This run uses the IHP SG13G2 PDK with a modified .lib file. The gates' delay, capacitance and power values were changed, so the results differ from those of the original IHP SG13G2. The other PDK files (.lef, .gds, wire RC) are unchanged.

**src/rtl/vector_floating_point_writeback_queue.sv**
```systemverilog
// Writeback queue for the vector FP min/max stage: a fixed-latency tag pipeline follows
// each accepted issue, and the results it captures are buffered in order for the write port.
module vector_floating_point_writeback_queue #(
  parameter int DEPTH   = 4,
  parameter int LATENCY = 2,
  parameter int VLEN    = 128
) (
  input  logic                       clock,
  input  logic                       reset,
  input  logic                       issue_valid,
  output logic                       issue_ready,
  input  logic [4:0]                 issue_vd_address,
  input  logic [VLEN-1:0]            result_vd,
  output logic                       wb_valid,
  input  logic                       wb_ready,
  output logic [4:0]                 wb_vd_address,
  output logic [VLEN-1:0]            wb_vd,
  output logic [$clog2(DEPTH+1)-1:0] occupancy
);
  localparam int PW = $clog2(DEPTH);
  localparam int OW = $clog2(DEPTH + 1);
  localparam int CW = $clog2(DEPTH + LATENCY + 1) + 1;

  logic [LATENCY-1:0] tag_vld_q, tag_vld_d;
  logic [4:0]         tag_addr_q [LATENCY];
  logic [4:0]         tag_addr_d [LATENCY];
  logic [4:0]         mem_addr_q [DEPTH];
  logic [VLEN-1:0]    mem_data_q [DEPTH];
  logic [PW-1:0]      head_q, head_d, tail_q, tail_d;
  logic [OW-1:0]      count_q, count_d;
  logic [CW-1:0]      inflight_s;
  logic               accept_s, push_s, pop_s;

  // Slots are reserved at issue time: stored entries plus every tag still in flight.
  always_comb begin
    inflight_s = '0;
    for (int i = 0; i < LATENCY; i++) begin
      inflight_s = inflight_s + CW'(tag_vld_q[i]);
    end
  end

  assign issue_ready = (CW'(count_q) + inflight_s) < CW'(DEPTH);
  assign accept_s    = issue_valid & issue_ready;
  assign push_s      = tag_vld_q[LATENCY-1];
  assign wb_valid    = (count_q != '0);
  assign pop_s       = wb_valid & wb_ready;
  assign occupancy   = count_q;

  always_comb begin
    tag_vld_d[0] = accept_s;
    if (accept_s) begin
      tag_addr_d[0] = issue_vd_address;
    end else begin
      tag_addr_d[0] = 5'd0;
    end
    for (int i = 1; i < LATENCY; i++) begin
      tag_vld_d[i]  = tag_vld_q[i-1];
      tag_addr_d[i] = tag_addr_q[i-1];
    end
    // Pointers wrap naturally because DEPTH is a power of two.
    head_d  = pop_s  ? head_q + PW'(1) : head_q;
    tail_d  = push_s ? tail_q + PW'(1) : tail_q;
    count_d = count_q + OW'(push_s) - OW'(pop_s);
  end

  always_ff @(posedge clock) begin
    if (reset) begin
      tag_vld_q <= '0;
      head_q    <= '0;
      tail_q    <= '0;
      count_q   <= '0;
    end else begin
      tag_vld_q <= tag_vld_d;
      head_q    <= head_d;
      tail_q    <= tail_d;
      count_q   <= count_d;
    end
  end

  always_ff @(posedge clock) begin
    for (int i = 0; i < LATENCY; i++) begin
      tag_addr_q[i] <= tag_addr_d[i];
    end
  end

  // Storage is not cleared on reset; only the pointers and count define what is live.
  always_ff @(posedge clock) begin
    if (push_s && !reset) begin
      mem_addr_q[tail_q] <= tag_addr_q[LATENCY-1];
      mem_data_q[tail_q] <= result_vd;
    end
  end

  always_comb begin
    if (wb_valid) begin
      wb_vd         = mem_data_q[head_q];
      wb_vd_address = mem_addr_q[head_q];
    end else begin
      wb_vd         = '0;
      wb_vd_address = 5'd0;
    end
  end

endmodule
```
**config.mk**
```make
export PLATFORM = ihp-sg13g2
export DESIGN_NAME = vector_floating_point_writeback_queue
export DESIGN_NICKNAME = d
export VERILOG_FILES = /design/src/rtl/vector_floating_point_writeback_queue.sv
export SDC_FILE = /design/constraint.sdc
export NUM_CORES = 1
export LEC_CHECK = 0
export BUFFER_PORTS_ARGS = -buffer_cell sg13g2_buf_2
export CORE_MARGIN = 20
export CORE_UTILIZATION = 25
export CTS_BUF_LIST = sg13g2_buf_16
export DETAILED_ROUTE_END_ITERATION = 8
export HOLD_SLACK_MARGIN = 0.12
export LIB_FILES = /design/modified/sg13g2_stdcell_typ_1p20V_25C.lib
export PLACE_DENSITY = 0.4
export SYNTH_ARGS = -nofsm -noshare
export SYNTH_HDL_FRONTEND = slang
export SYNTH_SLANG_ARGS = --single-unit
```
**constraint.sdc**
```tcl
create_clock -name clock -period 1.8 [get_ports clock]
set_input_delay 0.09 -clock clock [delete_from_list [all_inputs] [get_ports clock]]
set_output_delay 0.09 -clock clock [all_outputs]
set_load 0.01 [all_outputs]
```
**ihp-sg13g2_excerpts/config.mk**
```make
# From ihp-sg13g2/config.mk (excerpt)
# A value set with ?= is a default, which the design's own settings replace.
export DONT_USE_CELLS += \
sg13g2_lgcp_1 \
sg13g2_sighold \
sg13g2_slgcp_1 \
sg13g2_dfrbp_2
export IO_PLACER_V ?= Metal2
export IO_PLACER_H ?= Metal3
export CORE_MARGIN ?= 17.5
export PLACE_DENSITY ?= 0.65
export MIN_ROUTING_LAYER    ?= Metal2
export MAX_ROUTING_LAYER    ?= Metal5
```
**ihp-sg13g2_excerpts/tech.lef**
```lef
# From ihp-sg13g2/lef/sg13g2_tech.lef (excerpt)
LAYER Metal2
  TYPE ROUTING ;
  DIRECTION VERTICAL ;
  PITCH 0.48 ;
  WIDTH 0.20 ;
END Metal2
LAYER Metal3
  TYPE ROUTING ;
  DIRECTION HORIZONTAL ;
  PITCH 0.42 ;
  WIDTH 0.20 ;
END Metal3
LAYER Metal4
  TYPE ROUTING ;
  DIRECTION VERTICAL ;
  PITCH 0.48 ;
  WIDTH 0.20 ;
END Metal4
LAYER Metal5
  TYPE ROUTING ;
  DIRECTION HORIZONTAL ;
  PITCH 0.42 ;
  WIDTH 0.20 ;
END Metal5
# From ihp-sg13g2/lef/sg13g2_stdcell.lef (excerpt)
SITE CoreSite
  CLASS CORE ;
  SIZE 0.48 BY 3.78 ;
END CoreSite
```
**ihp-sg13g2_excerpts/setRC.tcl**
```tcl
# From ihp-sg13g2/setRC.tcl (excerpt)
# Resistance in kohm and capacitance in pF, per um of wire. Final timing uses extracted values instead.
set_layer_rc -layer Metal2 -resistance 2.53519E-03 -capacitance 1.69121E-04
set_layer_rc -layer Metal3 -resistance 1.54329E-03 -capacitance 1.82832E-04
set_layer_rc -layer Metal4 -resistance 6.31424E-04 -capacitance 1.66454E-04
set_layer_rc -layer Metal5 -resistance 6.84051E-04 -capacitance 8.57431E-05
set_wire_rc -signal -resistance 2.07259E-03 -capacitance 1.73072E-04
set_wire_rc -clock -resistance 2.48603E-03 -capacitance 1.44812E-04
```
**ihp-sg13g2_excerpts/modified/cells.lib**
```liberty
/* modified .lib: these are not the original PDK's values */
/* Excerpt of the modified library that the flow read. It holds, for a selection of cell families,
   the type with the most total area after synthesis (run 1). Some cells of the worst setup path
   after synthesis (run 1) are included. Some of that path's arcs have their delay table, with only
   the index points near the path's slews and loads. Where several tables fit an arc's edges, the
   slowest sets its delay; tables that set no delay on this path are left out. The other tables are
   samples, cut to their first index points. Other cells, attributes and tables are omitted. */
/* /design/modified/sg13g2_stdcell_typ_1p20V_25C.lib (modified) */
library (sg13g2_stdcell_typ_1p20V_25C) {
  delay_model : table_lookup;
  capacitive_load_unit (1,pf);
  leakage_power_unit : "1pW";
  time_unit : "1ns";
  voltage_unit : "1V";
  input_threshold_pct_fall : 50;
  input_threshold_pct_rise : 50;
  nom_voltage : 1.2;
  output_threshold_pct_fall : 50;
  output_threshold_pct_rise : 50;
  slew_lower_threshold_pct_fall : 20;
  slew_lower_threshold_pct_rise : 20;
  slew_upper_threshold_pct_fall : 80;
  slew_upper_threshold_pct_rise : 80;
  power_lut_template (POWER_7x7ds1) {
    variable_1 : input_transition_time;
    variable_2 : total_output_net_capacitance;
  }
  lu_table_template (TIMING_DELAY_7x7ds1) {
    variable_1 : input_net_transition;
    variable_2 : total_output_net_capacitance;
  }
  power_lut_template (passive_POWER_7x1ds1) {
    variable_1 : input_transition_time;
  }
  cell (sg13g2_a21oi_1) {
    area : 9.072;
    cell_leakage_power : 119.056;
    pin (Y) {
      direction : "output";
      function : "!((A1*A2)+B1)";
      max_capacitance : 0.3;
      timing () {
        related_pin : "A1";
        timing_sense : negative_unate;
        timing_type : combinational;
        cell_rise (TIMING_DELAY_7x7ds1) {
          index_1 ("0.0186, 0.0966");
          index_2 ("0.001, 0.0234, 0.039");
          values ( \
            "0.0408119, 0.155472, 0.2338", \
            "0.0632036, 0.183711, 0.262409" \
          );
        }
      }
    }
    pin (A1) {
      direction : "input";
      capacitance : 0.00259197;
    }
    pin (A2) {
      direction : "input";
      capacitance : 0.00262256;
    }
    pin (B1) {
      direction : "input";
      capacitance : 0.00247533;
    }
  }
  cell (sg13g2_and2_1) {
    area : 9.072;
    cell_leakage_power : 85.3182;
    pin (X) {
      direction : "output";
      function : "(A*B)";
      max_capacitance : 0.3;
      timing () {
        related_pin : "A";
        timing_sense : positive_unate;
        timing_type : combinational;
        cell_rise (TIMING_DELAY_7x7ds1) {
          index_1 ("0.0186, 0.0966");
          index_2 ("0.001, 0.0234, 0.039");
          values ( \
            "0.0590048, 0.120223, 0.159119", \
            "0.0876536, 0.149738, 0.188566" \
          );
        }
      }
      internal_power () {
        related_pin : "B";
        rise_power (POWER_7x7ds1) {
          index_1 ("0.0186, 0.0966, 0.174");
          index_2 ("0.001, 0.0234, 0.039");
          values ( \
            "0.00627756, 0.00660088, 0.00660277", \
            "0.00607951, 0.00636894, 0.00644633", \
            "0.00604343, 0.00628469, 0.00631262" \
          );
        }
      }
    }
    pin (A) {
      direction : "input";
      capacitance : 0.00259341;
    }
    pin (B) {
      direction : "input";
      capacitance : 0.00258684;
    }
  }
  cell (sg13g2_buf_16) {
    area : 45.36;
    pin (X) {
      direction : "output";
      function : "A";
      max_capacitance : 4.8;
      timing () {
        related_pin : "A";
        timing_sense : positive_unate;
        timing_type : combinational;
        cell_rise (TIMING_DELAY_7x7ds1) {
          index_1 ("0.0186, 0.0966");
          index_2 ("0.001, 0.3744, 0.624");
          values ( \
            "0.057089, 0.132541, 0.177483", \
            "0.0954822, 0.172152, 0.216999" \
          );
        }
      }
    }
    pin (A) {
      direction : "input";
      capacitance : 0.0163679;
    }
  }
  cell (sg13g2_buf_4) {
    area : 14.5152;
    pin (X) {
      direction : "output";
      function : "A";
      max_capacitance : 1.2;
      timing () {
        related_pin : "A";
        timing_sense : positive_unate;
        timing_type : combinational;
        cell_rise (TIMING_DELAY_7x7ds1) {
          index_1 ("0.0966, 0.174");
          index_2 ("0.001, 0.0936");
          values ( \
            "0.114813, 0.193141", \
            "0.14491, 0.225761" \
          );
        }
      }
    }
    pin (A) {
      direction : "input";
      capacitance : 0.00355406;
    }
  }
  cell (sg13g2_buf_8) {
    area : 23.5872;
    cell_leakage_power : 616.494;
    pin (X) {
      direction : "output";
      function : "A";
      max_capacitance : 2.4;
    }
    pin (A) {
      direction : "input";
      capacitance : 0.00822315;
    }
  }
  cell (sg13g2_dfrbpq_1) {
    area : 48.9888;
    cell_leakage_power : 515.621;
    pin (Q) {
      direction : "output";
      function : "IQ";
      max_capacitance : 0.3;
      timing () {
        related_pin : "CLK";
        timing_sense : non_unate;
        timing_type : rising_edge;
        cell_rise (TIMING_DELAY_7x7ds1) {
          index_1 ("0.0186, 0.0966");
          index_2 ("0.001, 0.0234, 0.039");
          values ( \
            "0.239157, 0.338981, 0.405254", \
            "0.296641, 0.397344, 0.463795" \
          );
        }
      }
    }
    pin (CLK) {
      direction : "input";
      capacitance : 0.0026035;
      internal_power () {
        rise_power (passive_POWER_7x1ds1) {
          index_1 ("0.0186, 0.0966, 0.174");
          values ( \
            "0.0121515, 0.0117266, 0.0117556" \
          );
        }
      }
    }
    pin (D) {
      direction : "input";
      capacitance : 0.00133444;
    }
    pin (RESET_B) {
      direction : "input";
      capacitance : 0.00478146;
    }
    ff (IQ,IQN) {
      clear : "RESET_B'";
      clocked_on : "CLK";
      next_state : "D";
    }
  }
  cell (sg13g2_inv_4) {
    area : 10.8864;
    cell_leakage_power : 304.787;
    pin (Y) {
      direction : "output";
      function : "!(A)";
      max_capacitance : 1.2;
      timing () {
        related_pin : "A";
        timing_sense : negative_unate;
        timing_type : combinational;
        cell_fall (TIMING_DELAY_7x7ds1) {
          index_1 ("0.0966, 0.174, 0.3294");
          index_2 ("0.001, 0.0936");
          values ( \
            "0.0457318, 0.168278", \
            "0.0571055, 0.216827", \
            "0.0712924, 0.289511" \
          );
        }
      }
    }
    pin (A) {
      direction : "input";
      capacitance : 0.0115577;
    }
  }
  cell (sg13g2_mux2_1) {
    area : 18.144;
    cell_leakage_power : 270.973;
    pin (X) {
      direction : "output";
      function : "(!S*A0)+(S*A1)";
      max_capacitance : 0.3;
      timing () {
        related_pin : "S";
        timing_sense : negative_unate;
        timing_type : combinational;
        when : "(A0 * !A1)";
        cell_fall (TIMING_DELAY_7x7ds1) {
          index_1 ("0.0186, 0.0966");
          index_2 ("0.001, 0.0234");
          values ( \
            "0.149696, 0.221059", \
            "0.185751, 0.257037" \
          );
        }
      }
      internal_power () {
        related_pin : "S";
        rise_power (POWER_7x7ds1) {
          index_1 ("0.0186, 0.0966, 0.174");
          index_2 ("0.001, 0.0234");
          values ( \
            "0.00717065, 0.00747132", \
            "0.00709849, 0.00738392", \
            "0.00707384, 0.00730334" \
          );
        }
      }
    }
    pin (A0) {
      direction : "input";
      capacitance : 0.00228005;
    }
    pin (A1) {
      direction : "input";
      capacitance : 0.00236538;
    }
    pin (S) {
      direction : "input";
      capacitance : 0.00414125;
    }
  }
  cell (sg13g2_nand2_1) {
    area : 7.2576;
    cell_leakage_power : 87.7452;
    pin (Y) {
      direction : "output";
      function : "!(A*B)";
      max_capacitance : 0.3;
      timing () {
        related_pin : "A";
        timing_sense : negative_unate;
        timing_type : combinational;
        cell_rise (TIMING_DELAY_7x7ds1) {
          index_1 ("0.0186, 0.0966");
          index_2 ("0.001, 0.0234, 0.039");
          values ( \
            "0.0209006, 0.0799115, 0.119688", \
            "0.0402092, 0.119152, 0.160348" \
          );
        }
      }
    }
    pin (A) {
      direction : "input";
      capacitance : 0.00222217;
    }
    pin (B) {
      direction : "input";
      capacitance : 0.00229315;
    }
  }
  cell (sg13g2_nor3_1) {
    area : 9.072;
    cell_leakage_power : 57.0505;
    pin (Y) {
      direction : "output";
      function : "!(A+B+C)";
      max_capacitance : 0.3;
    }
    pin (A) {
      direction : "input";
      capacitance : 0.00310131;
    }
    pin (B) {
      direction : "input";
      capacitance : 0.00311293;
    }
    pin (C) {
      direction : "input";
      capacitance : 0.00298572;
    }
  }
  cell (sg13g2_nor4_2) {
    area : 21.7728;
    pin (Y) {
      direction : "output";
      function : "!(A+B+C+D)";
      max_capacitance : 0.6;
      timing () {
        related_pin : "A";
        timing_sense : negative_unate;
        timing_type : combinational;
        cell_rise (TIMING_DELAY_7x7ds1) {
          index_1 ("0.0186, 0.0966");
          index_2 ("0.001, 0.0468");
          values ( \
            "0.181263, 0.629366", \
            "0.222756, 0.671756" \
          );
        }
      }
    }
    pin (A) {
      direction : "input";
      capacitance : 0.00593165;
    }
    pin (B) {
      direction : "input";
      capacitance : 0.00588867;
    }
    pin (C) {
      direction : "input";
      capacitance : 0.00584222;
    }
    pin (D) {
      direction : "input";
      capacitance : 0.00569999;
    }
  }
  cell (sg13g2_o21ai_1) {
    area : 9.072;
    cell_leakage_power : 154.501;
    pin (Y) {
      direction : "output";
      function : "!((A1+A2)*B1)";
      max_capacitance : 0.3;
      timing () {
        related_pin : "A1";
        timing_sense : negative_unate;
        timing_type : combinational;
        cell_rise (TIMING_DELAY_7x7ds1) {
          index_1 ("0.0186, 0.0966");
          index_2 ("0.001, 0.0234");
          values ( \
            "0.0655047, 0.219154", \
            "0.0934413, 0.250911" \
          );
        }
      }
    }
    pin (A1) {
      direction : "input";
      capacitance : 0.00306811;
    }
    pin (A2) {
      direction : "input";
      capacitance : 0.00303995;
    }
    pin (B1) {
      direction : "input";
      capacitance : 0.00292076;
    }
  }
  cell (sg13g2_or3_1) {
    area : 12.7008;
    cell_leakage_power : 145.088;
    pin (X) {
      direction : "output";
      function : "(A+B+C)";
      max_capacitance : 0.3;
      timing () {
        related_pin : "A";
        timing_sense : positive_unate;
        timing_type : combinational;
        cell_rise (TIMING_DELAY_7x7ds1) {
          index_1 ("0.0186, 0.0966");
          index_2 ("0.001, 0.0234");
          values ( \
            "0.0936068, 0.191686", \
            "0.152891, 0.251542" \
          );
        }
      }
    }
    pin (A) {
      direction : "input";
      capacitance : 0.00233481;
    }
    pin (B) {
      direction : "input";
      capacitance : 0.00227487;
    }
    pin (C) {
      direction : "input";
      capacitance : 0.00216277;
    }
  }
  cell (sg13g2_tiehi) {
    area : 7.2576;
    cell_leakage_power : 33.0977;
    pin (L_HI) {
      direction : "output";
      function : "1";
    }
  }
  cell (sg13g2_xnor2_1) {
    area : 14.5152;
    cell_leakage_power : 148.023;
    pin (Y) {
      direction : "output";
      function : "!(A^B)";
      max_capacitance : 0.3;
      timing () {
        related_pin : "A";
        timing_sense : non_unate;
        timing_type : combinational;
        cell_rise (TIMING_DELAY_7x7ds1) {
          index_1 ("0.0186, 0.0966, 0.174");
          index_2 ("0.001, 0.0234");
          values ( \
            "0.0908415, 0.311313", \
            "0.136836, 0.365034", \
            "0.165409, 0.411433" \
          );
        }
      }
    }
    pin (A) {
      direction : "input";
      capacitance : 0.00584666;
    }
    pin (B) {
      direction : "input";
      capacitance : 0.00529184;
    }
  }
}
```
# results with the modified .lib
# [Yosys cells after proc, flatten, opt, wreduce, memory -nomap -nowiden]
# Memories as Yosys holds them, arrays and structs flattened. A register that Yosys moved wholly into a read port is not among the register bits.
# Index checks and enable logic that the tools add are counted.
[word_totals] input_bits=137 word_cells=28 latchBits=0 ram_bits=542 out_inout_bits=138 mem_count=3 rom_bits=0 ff_bits=9
[mem_list] memory="mem_data_q" words=4 width=128 rd=1 rd_clocked_by_memory_dff=1 write_ports=1 line_no="28" rtl="logic [VLEN-1:0] mem_data_q [DEPTH];"
[mem_list] memory="mem_addr_q" words=4 width=5 rd=1 rd_clocked_by_memory_dff=1 write_ports=1 line_no="27" rtl="logic [4:0] mem_addr_q [DEPTH];"
[mem_list] memory="tag_addr_q" words=2 width=5 rd=2 rd_clocked_by_memory_dff=0 write_ports=2 line_no="25" rtl="logic [4:0] tag_addr_q [LATENCY];"
[classes] n_reduce_logical=3 div_mod_pow=0 n_addsub=6 n_bitwise=2 eq_ne=0 n_mul=0 order_cmp=1 shift=0 n_mux=9
[op_table] cell="128-bit 2-to-1 mux" n=1
[op_table] cell="5-bit 2-to-1 mux" n=2
[op_table] cell="2-bit 2-to-1 mux" n=4
[op_table] cell="2-bit by 1-bit adder with 2-bit output, second input constant" n=2
[op_table] cell="3-bit by 2-bit adder with 4-bit output" n=1
[op_table] cell="4-bit by 3-bit < comparator with 1-bit output, second input constant" n=1
[op_table] cell="3-bit by 1-bit adder with 3-bit output" n=1
[op_table] cell="3-bit nonzero test" n=1
[op_table] cell="3-bit by 1-bit subtractor with 3-bit output" n=1
[op_table] cell="1-bit by 1-bit adder with 2-bit output" n=1
[op_table] cell="1-bit AND" n=2
[op_table] cell="1-bit 2-to-1 mux" n=2
[op_table] cell="1-bit logical AND" n=1
[op_table] cell="1-bit logical NOT" n=1

# [Depth between registers and ports, before layout]
# Gate-level depths: netlist (run 1).
[depth] word_depth=5 depth_mapped=7 ltp_nobuf=4

# [Worst setup path before layout (run 1)]
# Ideal clock, no wire load.
[synth_path] kind="register to register" start="register tail_q[1]" end="memory mem_data_q[2][100]" setup_slack_ns=0.423 period_less_slack_ns=1.377 path_stages_with_launch=7 arrival_time_ns=1.189 setup_time_ns=0.187 t_required_ns=1.613 path_buffers=3 cell_sequence="dfrbpq_1 > inv_4 > nor4_2 > buf_4 > buf_16 > buf_16 > mux2_1"
[synth_lines] element="from (decl)" line_no="29" rtl="logic [PW-1:0] head_q, head_d, tail_q, tail_d;"
[synth_lines] element="from (signal assigned)" line_no="75" rtl="tail_q <= tail_d;"
[synth_lines] element="to (decl)" line_no="28"
# No word-level cell before the write port.

# [Worst setup path in the final report (run 1)]
[layout_path] start="register tag_vld_q[1]" end="memory mem_data_q[1][99]"
[layout_via] elab_chain_cells=3
[layout_rtl] element="from (decl)" line_no="24" rtl="logic [LATENCY-1:0] tag_vld_q, tag_vld_d;"
[layout_rtl] element="from (signal assigned)" line_no="73" rtl="tag_vld_q <= tag_vld_d;"
[layout_rtl] element="1-bit logical AND" line_no="88" rtl="if (push_s && !reset) begin"
[layout_rtl] element="1-bit 2-to-1 mux" line_no="88"
[layout_rtl] element="1-bit 2-to-1 mux (implied by the code)" line_no="90" rtl="mem_data_q[tail_q] <= result_vd;"
# No other way between the ends.

# [The excerpt's cells in the synthesized netlist (run 1)]
[synth_cell_usage] cell="dfrbpq_1" n=553 total_area_um2=27090.8
[synth_cell_usage] cell="mux2_1" n=532 total_area_um2=9652.6
[synth_cell_usage] cell="and2_1" n=133 total_area_um2=1206.6
[synth_cell_usage] cell="buf_8" n=50 total_area_um2=1179.4
[synth_cell_usage] cell="buf_16" n=16 total_area_um2=725.8
[synth_cell_usage] cell="buf_4" n=20 total_area_um2=290.3
[synth_cell_usage] cell="nand2_1" n=8 total_area_um2=58.1
[synth_cell_usage] cell="a21oi_1" n=6 total_area_um2=54.4
[synth_cell_usage] cell="nor3_1" n=5 total_area_um2=45.4
[synth_cell_usage] cell="nor4_2" n=2 total_area_um2=43.5
[synth_cell_usage] cell="xnor2_1" n=2 total_area_um2=29.0
[synth_cell_usage] cell="o21ai_1" n=3 total_area_um2=27.2
[synth_cell_usage] cell="inv_4" n=2 total_area_um2=21.8
[synth_cell_usage] cell="or3_1" n=1 total_area_um2=12.7
[synth_cell_usage] cell="tiehi" n=1 total_area_um2=7.3
[synth_cell_usage] cell="other types (18)" n=193 total_area_um2=5626.5
[synth_cell_usage] cell="total" n=1527 total_area_um2=46071.2

# [Slew, load and delay along the worst setup path after synthesis (run 1)]
# Ideal clock, no wire load.
[synth_launch] kind="register to register" launch_clock_arrival_ns=0.0000
[synth_path_arcs] cell="dfrbpq_1" arc="CLK->Q" edges="rise->rise" input_transition_ns=0.0000 fanout=3 output_load_pF=0.0236 cell_delay_ns=0.3257
[synth_path_arcs] cell="inv_4" arc="A->Y" edges="rise->fall" input_transition_ns=0.1588 fanout=3 output_load_pF=0.0178 cell_delay_ns=0.0826
[synth_path_arcs] cell="nor4_2" arc="A->Y" edges="fall->rise" input_transition_ns=0.0597 fanout=1 output_load_pF=0.0037 cell_delay_ns=0.2296
[synth_path_arcs] cell="buf_4" arc="A->X" edges="rise->rise" input_transition_ns=0.1548 fanout=8 output_load_pF=0.0752 cell_delay_ns=0.2017
[synth_path_arcs] cell="buf_16" arc="A->X" edges="rise->rise" input_transition_ns=0.0940 fanout=9 output_load_pF=0.1124 cell_delay_ns=0.1171
[synth_path_arcs] cell="buf_16" arc="A->X" edges="rise->rise" input_transition_ns=0.0452 fanout=10 output_load_pF=0.0418 cell_delay_ns=0.0785
[synth_path_arcs] cell="mux2_1" arc="S->X" edges="rise->fall" input_transition_ns=0.0260 fanout=1 output_load_pF=0.0013 cell_delay_ns=0.1542
[synth_capture] arrival_time_ns=1.1894 t_required_ns=1.6125 setup_slack_ns=0.4231

# results with the modified .lib
==> out/results.tsv, run 1 <==
stage	metric	value	unit
setup_path	Worst path slowest cell	dfrbpq_1	
clock_network	worst skew pair latency	0.35	ns
global_route	vias in the first global route	17200	
logic_synthesis	synth cell count leaders	dfrbpq_1 (553), mux2_1 (532), and2_1 (133), mux4_1 (133), buf_8 (50)	
global_route	gr ovfl total	0	
place	hpwl dp	71400	um
power	pwr/cell area	621	mW/mm^2
setup_path	Critical Path End Type	flip-flop	
setup_path	Most common cell on crit path	buf_2	
place	Port Buffers	274	
clock_network	clk root buf	buf_16	
setup_path	WS Path Type	flip-flop to flip-flop	
logic_synthesis	Yosys top cell area share	58.8	%
power	Max VDD drop	11.0	mV
final_layout	diode count	0	
clock_network	total CTS buffers	87	
logic_synthesis	sequential-to-total area share from yosys stat	58.8	%
clock_network	H-tree Lvls	4	
clock_network	clock buffer depth	3	
floorplan	Tapcells	0	
final_layout	P&R area growth vs syn	28.8	%
floorplan	Die Y	469	um
final_layout	area of the multi-input gates	0.0165	mm^2
floorplan	full die area	0.220	mm^2
setup_path	WP data required	1.96	ns
global_route	pin count of the biggest net entering global routing	17	
setup_path	worst-path cell chain	buf_2 > nand3b_1 > buf_1 > nor2_2 > buf_8 > buf_2 > buf_2 > mux2_1	
power	Pleak	4920	nW
run_status	violated checks	fanout limit	
logic_synthesis	Synth area leader	dfrbpq_1	
clock_network	clock sinks	553	
floorplan	Die X	469	um
timing	Max-slew headroom	88.5	%
detailed_routing	drt initial violations	298	
floorplan	row count	112	
logic_synthesis	Netlist cell types	33	
logic_synthesis	post-synthesis register bit count	553	
detailed_routing	final WL	95700	um
logic_synthesis	top post-synthesis cells by area	dfrbpq_1 (59%), mux2_1 (21%), mux4_1 (11%), and2_1 (2.6%), buf_8 (2.6%)	
final_layout	post-route cell area	0.0593	mm^2
place	RD Place Congestion	0.511	
timing	final hold vios	0	
logic_synthesis	Syn Inst Count	1527	
setup_path	Max FO, Critical Path	8	
logic_synthesis	count leader, synth	dfrbpq_1	
floorplan	Initial Util	25.4	%
timing	period utilization	92.6	%
clock_network	CTS tree	done	
floorplan	Core ar.	0.182	mm^2
final_layout	Register Area	0.0271	mm^2
timing	Least-Margin Pin Slew	0.288	ns
detailed_routing	First-pass DRT Iterations	4	
place	placed inst area	0.0521	mm^2
power	Pwr Total	36.8	mW
logic_synthesis	Post-Syn Area	0.0461	mm^2
detailed_routing	drc violations	0	
detailed_routing	post-route ant nets	0	
clock_network	Reg clk slew, reported paths	0.03	ns
setup_path	nature of the critical path startpoint	flip-flop	
logic_synthesis	average size of a mapped cell	30.2	um^2
timing	Max Fclk	0.600	GHz
final_layout	Filler cells	11400	
job	Max-Cap Viols	0	
timing	max-slew violation count	0	
worst_hold_path	HP Class	flip-flop to flip-flop	
timing	hold_ws	0.298	ns
floorplan	Ports	275	
final_layout	Nets	2819	
global_route	global-route wire length before repair	141000	um
timing	skew final	0.00868	ns
timing	final setup fails	0	
global_route	initial antenna violation count	1	
setup_path	critical path's largest stage delay	0.32	ns
timing	fin crit period	1.67	ns
global_route	Total GRT Usage	5.63	%
final_layout	share of cells above drive strength 1	19.1	%
detailed_routing	Vias	14600	
run_status	status	finished, violations left	
timing	max-fanout violation count	1	
logic_synthesis	Ys Warns	1	
detailed_routing	Routed WL per cell	35.5	um
setup_path	Critical Path AT	1.83	ns
detailed_routing	via/cell ratio	5.41	
logic_synthesis	Most used DFF post-synth	dfrbpq_1	
## critical path: cells and delay by family, from the launching register on
kind                   cells  cell delay [ns]
muxes                      1             0.21
DFF                        1             0.32
buffers and inverters      5             0.70
and+or+nand+nor            2             0.24
## cells by family (layout without fill, tap and decap cells)
family          count (synthesis)  in the layout  share of synthesized area (%)
mux                           665            665                           32.0
flops                         553            553                           58.8
simple gates                  171            171                           3.49
buf+inv                       123            736                           5.42
compound gates                 11             11                          0.236
xor+xnor                        3              3                         0.0945
other cells                     1            553                         0.0158
## sequential cells by signal, indices dropped and copies added (netlist names), named ones only
register / cells
mem_data_q: 512
occupancy: 3
tail_q: 2
head_q: 2
tag_vld_q: 2
tag_addr_q: 10
mem_addr_q: 20
## final cells by class
cell class                 instances  area share, %
clock buffer                      98           7.49
clock inverter                     1        0.00918
inverter                           6         0.0826
multi-input combinational        850           27.8
sequential                       553           45.7
tie                              553           6.77
timing repair buffer             631           12.2
## timing repair
item,in CTS,in global routing
setup buffers,17,6
resized for setup,29,37
endpoints found under the setup margin,143,348
pin swaps,3,4
hold buffers,140,0
hold endpoints to repair,527,0
## layout by cell type (no fill, tap or decap), types with 31 or more instances in the layout
cell / n
mux4_1: 133
buf_1: 91
buf_4: 31
tiehi: 553
buf_8: 33
buf_2: 336
buf_16: 98
dfrbpq_1: 550
dlygate4sd3_1: 140
mux2_1: 532
and2_1: 133
## through the flow
step / TNS, ns / instances / setup WS, ns / util [%]
2_1_floorplan: 0 / 2079 / 0.423 / -
3_3_place_gp: 0 / 2433 / 0.0106 / 28.7
3_5_place_dp: -0.0284 / 2433 / -0.00905 / 28.7
4_1_cts: 0 / 2689 / 0.00235 / 32.5
5_1_grt: -0.00100 / 2692 / -0.00100 / 32.7
6_report: 0 / 2692 / 0.134 / 32.7
## power breakdown
group          internal, mW  switching [mW]
Combinational          1.74            1.10
Sequential             20.2           0.399
Clock                  9.48            3.86
Total                  31.5            5.36
## final timing paths
kind              slack, ns  depth (start not counted)           endpoint             start
setup / recovery       0.13                          8  mem_data_q[1][99]      tag_vld_q[1]
setup reg to reg       0.13                          8  mem_data_q[1][99]      tag_vld_q[1]
hold reg to reg        0.30                          0   tag_addr_q[0][5]  tag_addr_q[0][0]
hold / removal         0.30                          0   tag_addr_q[0][5]  tag_addr_q[0][0]
## metal layers
layer | global-route usage, % | wire length, um | vias up
Metal1 | - | - | 7969
Metal2 | 12.5 | 48400 | 6559
Metal3 | 10.2 | 47000 | 33
Metal4 | 0 | 288 | 2
Metal5 | 0 | 21 | -
Note: power is estimated with default switching activity, not from simulation.
==> inputs of run 2 (changes only) <==
CAP_MARGIN = 20   (was unset)
CORE_MARGIN = unset   (was 20)
# results with the modified .lib
==> run 2 against run 1 <==
The flow still finishes with violations (fanout limit). First-iteration DRC count increased by 29%. Clock power barely moved. Core utilization up 0.49 points. Final cell count about the same. Wire length grew 0.23%. Flip-flop and latch count unchanged. Maximum frequency rose by 2.9%. Count of clock-buffer cells in the layout is the same. Sequential power hardly changed. Combinational power rose by 10%. Critical endpoint is now mem_data_q[3][21].
==> out/results.tsv, run 2 (synthesis gave the netlist of run 1 again) <==
stage	metric	value	unit
final_layout	biggest regs	mem_data_q x512, mem_addr_q x20, tag_addr_q x10	
power	Pwr Total	37.1	mW
timing	skew final	0.0402	ns
final_layout	Filler cells	11400	
global_route	initial antenna violation count	1	
power	NetSw	5.45	mW
detailed_routing	final WL	95900	um
floorplan	Initial Util	25.2	%
timing	final hold vios	0	
timing	fin crit period	1.62	ns
detailed_routing	First-pass DRT Iterations	4	
global_route	gr ovfl total	0	
power	fraction of power consumed by the clock network	36.0	%
final_layout	Nets	2821	
timing	period utilization	90.0	%
clock_network	CTS tree	done	
clock_network	worst skew pair latency	0.38	ns
job	Max-Cap Viols	0	
final_layout	commonest cells after routing, fill and taps aside	tiehi (553), dfrbpq_1 (547), mux2_1 (532)	
floorplan	full die area	0.216	mm^2
final_layout	final core occ	33.1	%
clock_network	H-tree Lvls	4	
setup_path	Max FO, Critical Path	8	
setup_path	Critical Path AT	1.80	ns
place	RD Place Congestion	0.509	
final_layout	most flop-heavy register	mem_data_q	
run_status	status	finished, violations left	
timing	setup ws final	0.180	ns
final_layout	max reg flops	512	
global_route	Total GRT Usage	5.71	%
detailed_routing	Vias	14600	
setup_path	worst-path cell chain	nand3b_1 > nor2_2 > buf_2 > buf_2 > buf_8 > buf_1 > mux2_1	
detailed_routing	via/cell ratio	5.42	
timing	final setup fails	0	
floorplan	Ports	275	
power	internal cell power	31.7	mW
detailed_routing	post-route ant nets	0	
power	Net Sw Frac	14.7	%
place	dpl cells	2420	
run_status	violated checks	fanout limit	
clock_network	total CTS buffers	87	
floorplan	Die Y	464	um
power	Comb pwr share	8.4	%
place	hpwl dp	71800	um
setup_path	reg2reg setup slack	0.18	ns
power	share of power burned in registers	55.6	%
floorplan	Tapcells	0	
power	pwr/cell area	612	mW/mm^2
setup_path	Worst path slowest cell	dfrbpq_1	
detailed_routing	drc violations	0	
floorplan	Core ar.	0.183	mm^2
detailed_routing	Routed WL per cell	35.6	um
global_route	global-route wire length before repair	139000	um
timing	max-fanout violation count	1	
setup_path	Critical Path End Type	flip-flop	
setup_path	critical path's largest stage delay	0.32	ns
setup_path	nature of the critical path startpoint	flip-flop	
place	Port Buffers	274	
final_layout	diode count	0	
final_layout	share of cells above drive strength 1	20.4	%
timing	RSZ-0062 raised after global routing	yes	
floorplan	row count	113	
floorplan	Die X	464	um
clock_network	clock buffer depth	3	
worst_hold_path	HP Class	flip-flop to flip-flop	
final_layout	commonest non-fill, non-tap cell in the layout	tiehi	
timing	Setup TNS	0	ns
clock_network	clk root buf	buf_16	
global_route	vias in the first global route	17000	
clock_network	Reg clk slew, reported paths	0.03	ns
setup_path	WP data required	1.98	ns
detailed_routing	drt initial violations	385	
setup_path	WS Path Type	flip-flop to flip-flop	
setup_path	Most common cell on crit path	buf_2	
place	pre-CTS setup slack	0.0937	ns
timing	Max-slew headroom	84.6	%
final_layout	P&R area growth vs syn	31.7	%
timing	Max Fclk	0.617	GHz
timing	max-slew violation count	0	
clock_network	clock sinks	553	
power	Pleak	4960	nW
power	Max VDD drop	6.24	mV
global_route	pin count of the biggest net entering global routing	17	
final_layout	non-filler cells, final	2694	
timing	Least-Margin Pin Slew	0.386	ns
-- run 2: metrics by stage --
stage                     instance area (um^2)  hold slack (ns)
after detailed placement                 52100            0.286
after global placement                   52100            0.287
after global routing                     60700            0.124
after CTS                                58900            0.235
after floorplan                          50100            0.215
final                                    60700            0.296
-- run 2: worst paths after layout --
| check | from | endpoint | cells after the start |
|---|---|---|---|
| worst min-delay path | tag_addr_q[0][1] | tag_addr_q[0][6] | 0 |
| worst max register to register | tag_vld_q[1] | mem_data_q[3][21] | 7 |
| worst min register to register | tag_addr_q[0][1] | tag_addr_q[0][6] | 0 |
| worst max-delay path | tag_vld_q[1] | mem_data_q[3][21] | 7 |
-- run 2: power by group through the flow --
stage | logic, mW | clock network (mW) | registers [mW]
floorplan | 1.77 | 0 | 20.6
detailed placement | 2.62 | 0 | 20.8
CTS | 2.90 | 13.6 | 20.7
global route | 3.45 | 14.1 | 20.8
finish | 3.13 | 13.4 | 20.7
global placement | 2.63 | 0 | 20.8
-- run 2: routing by layer --
metal	wire length [um]	GRT usage, %	part of all wire [%]
Metal4	280	0	0.29
Metal5	14	0	0.015
Metal3	46100	10.1	48
Metal2	49500	12.9	52
-- run 2: cell type report --
type / instances / area (um^2) / area share [%]
Clock buffer: 98 / 4450 / 7.33
Clock inverter: 1 / 5.44 / 0.00897
Timing Repair Buffer: 633 / 8570 / 14.1
Sequential cell: 553 / 27100 / 44.7
Inverter: 6 / 45.4 / 0.0747
Multi-Input combinational cell: 850 / 16500 / 27.2
Tie cell: 553 / 4010 / 6.61
-- run 2: timing repair --
item	4_1_cts	5_1_grt
setup buffers	1	28
resized for setup	24	169
pin swaps	1	25
endpoints found under the hold margin	527	13
hold buffers	140	6
setup endpoints to repair	129	404
-- run 2: worst max-delay path, delay by kind of cell, from the launching register on --
kind	cells	cell delay (ns)
buffers and inverters	4	0.59
multiplexers	1	0.22
AND/OR/NAND/NOR	2	0.30
flip-flops	1	0.32
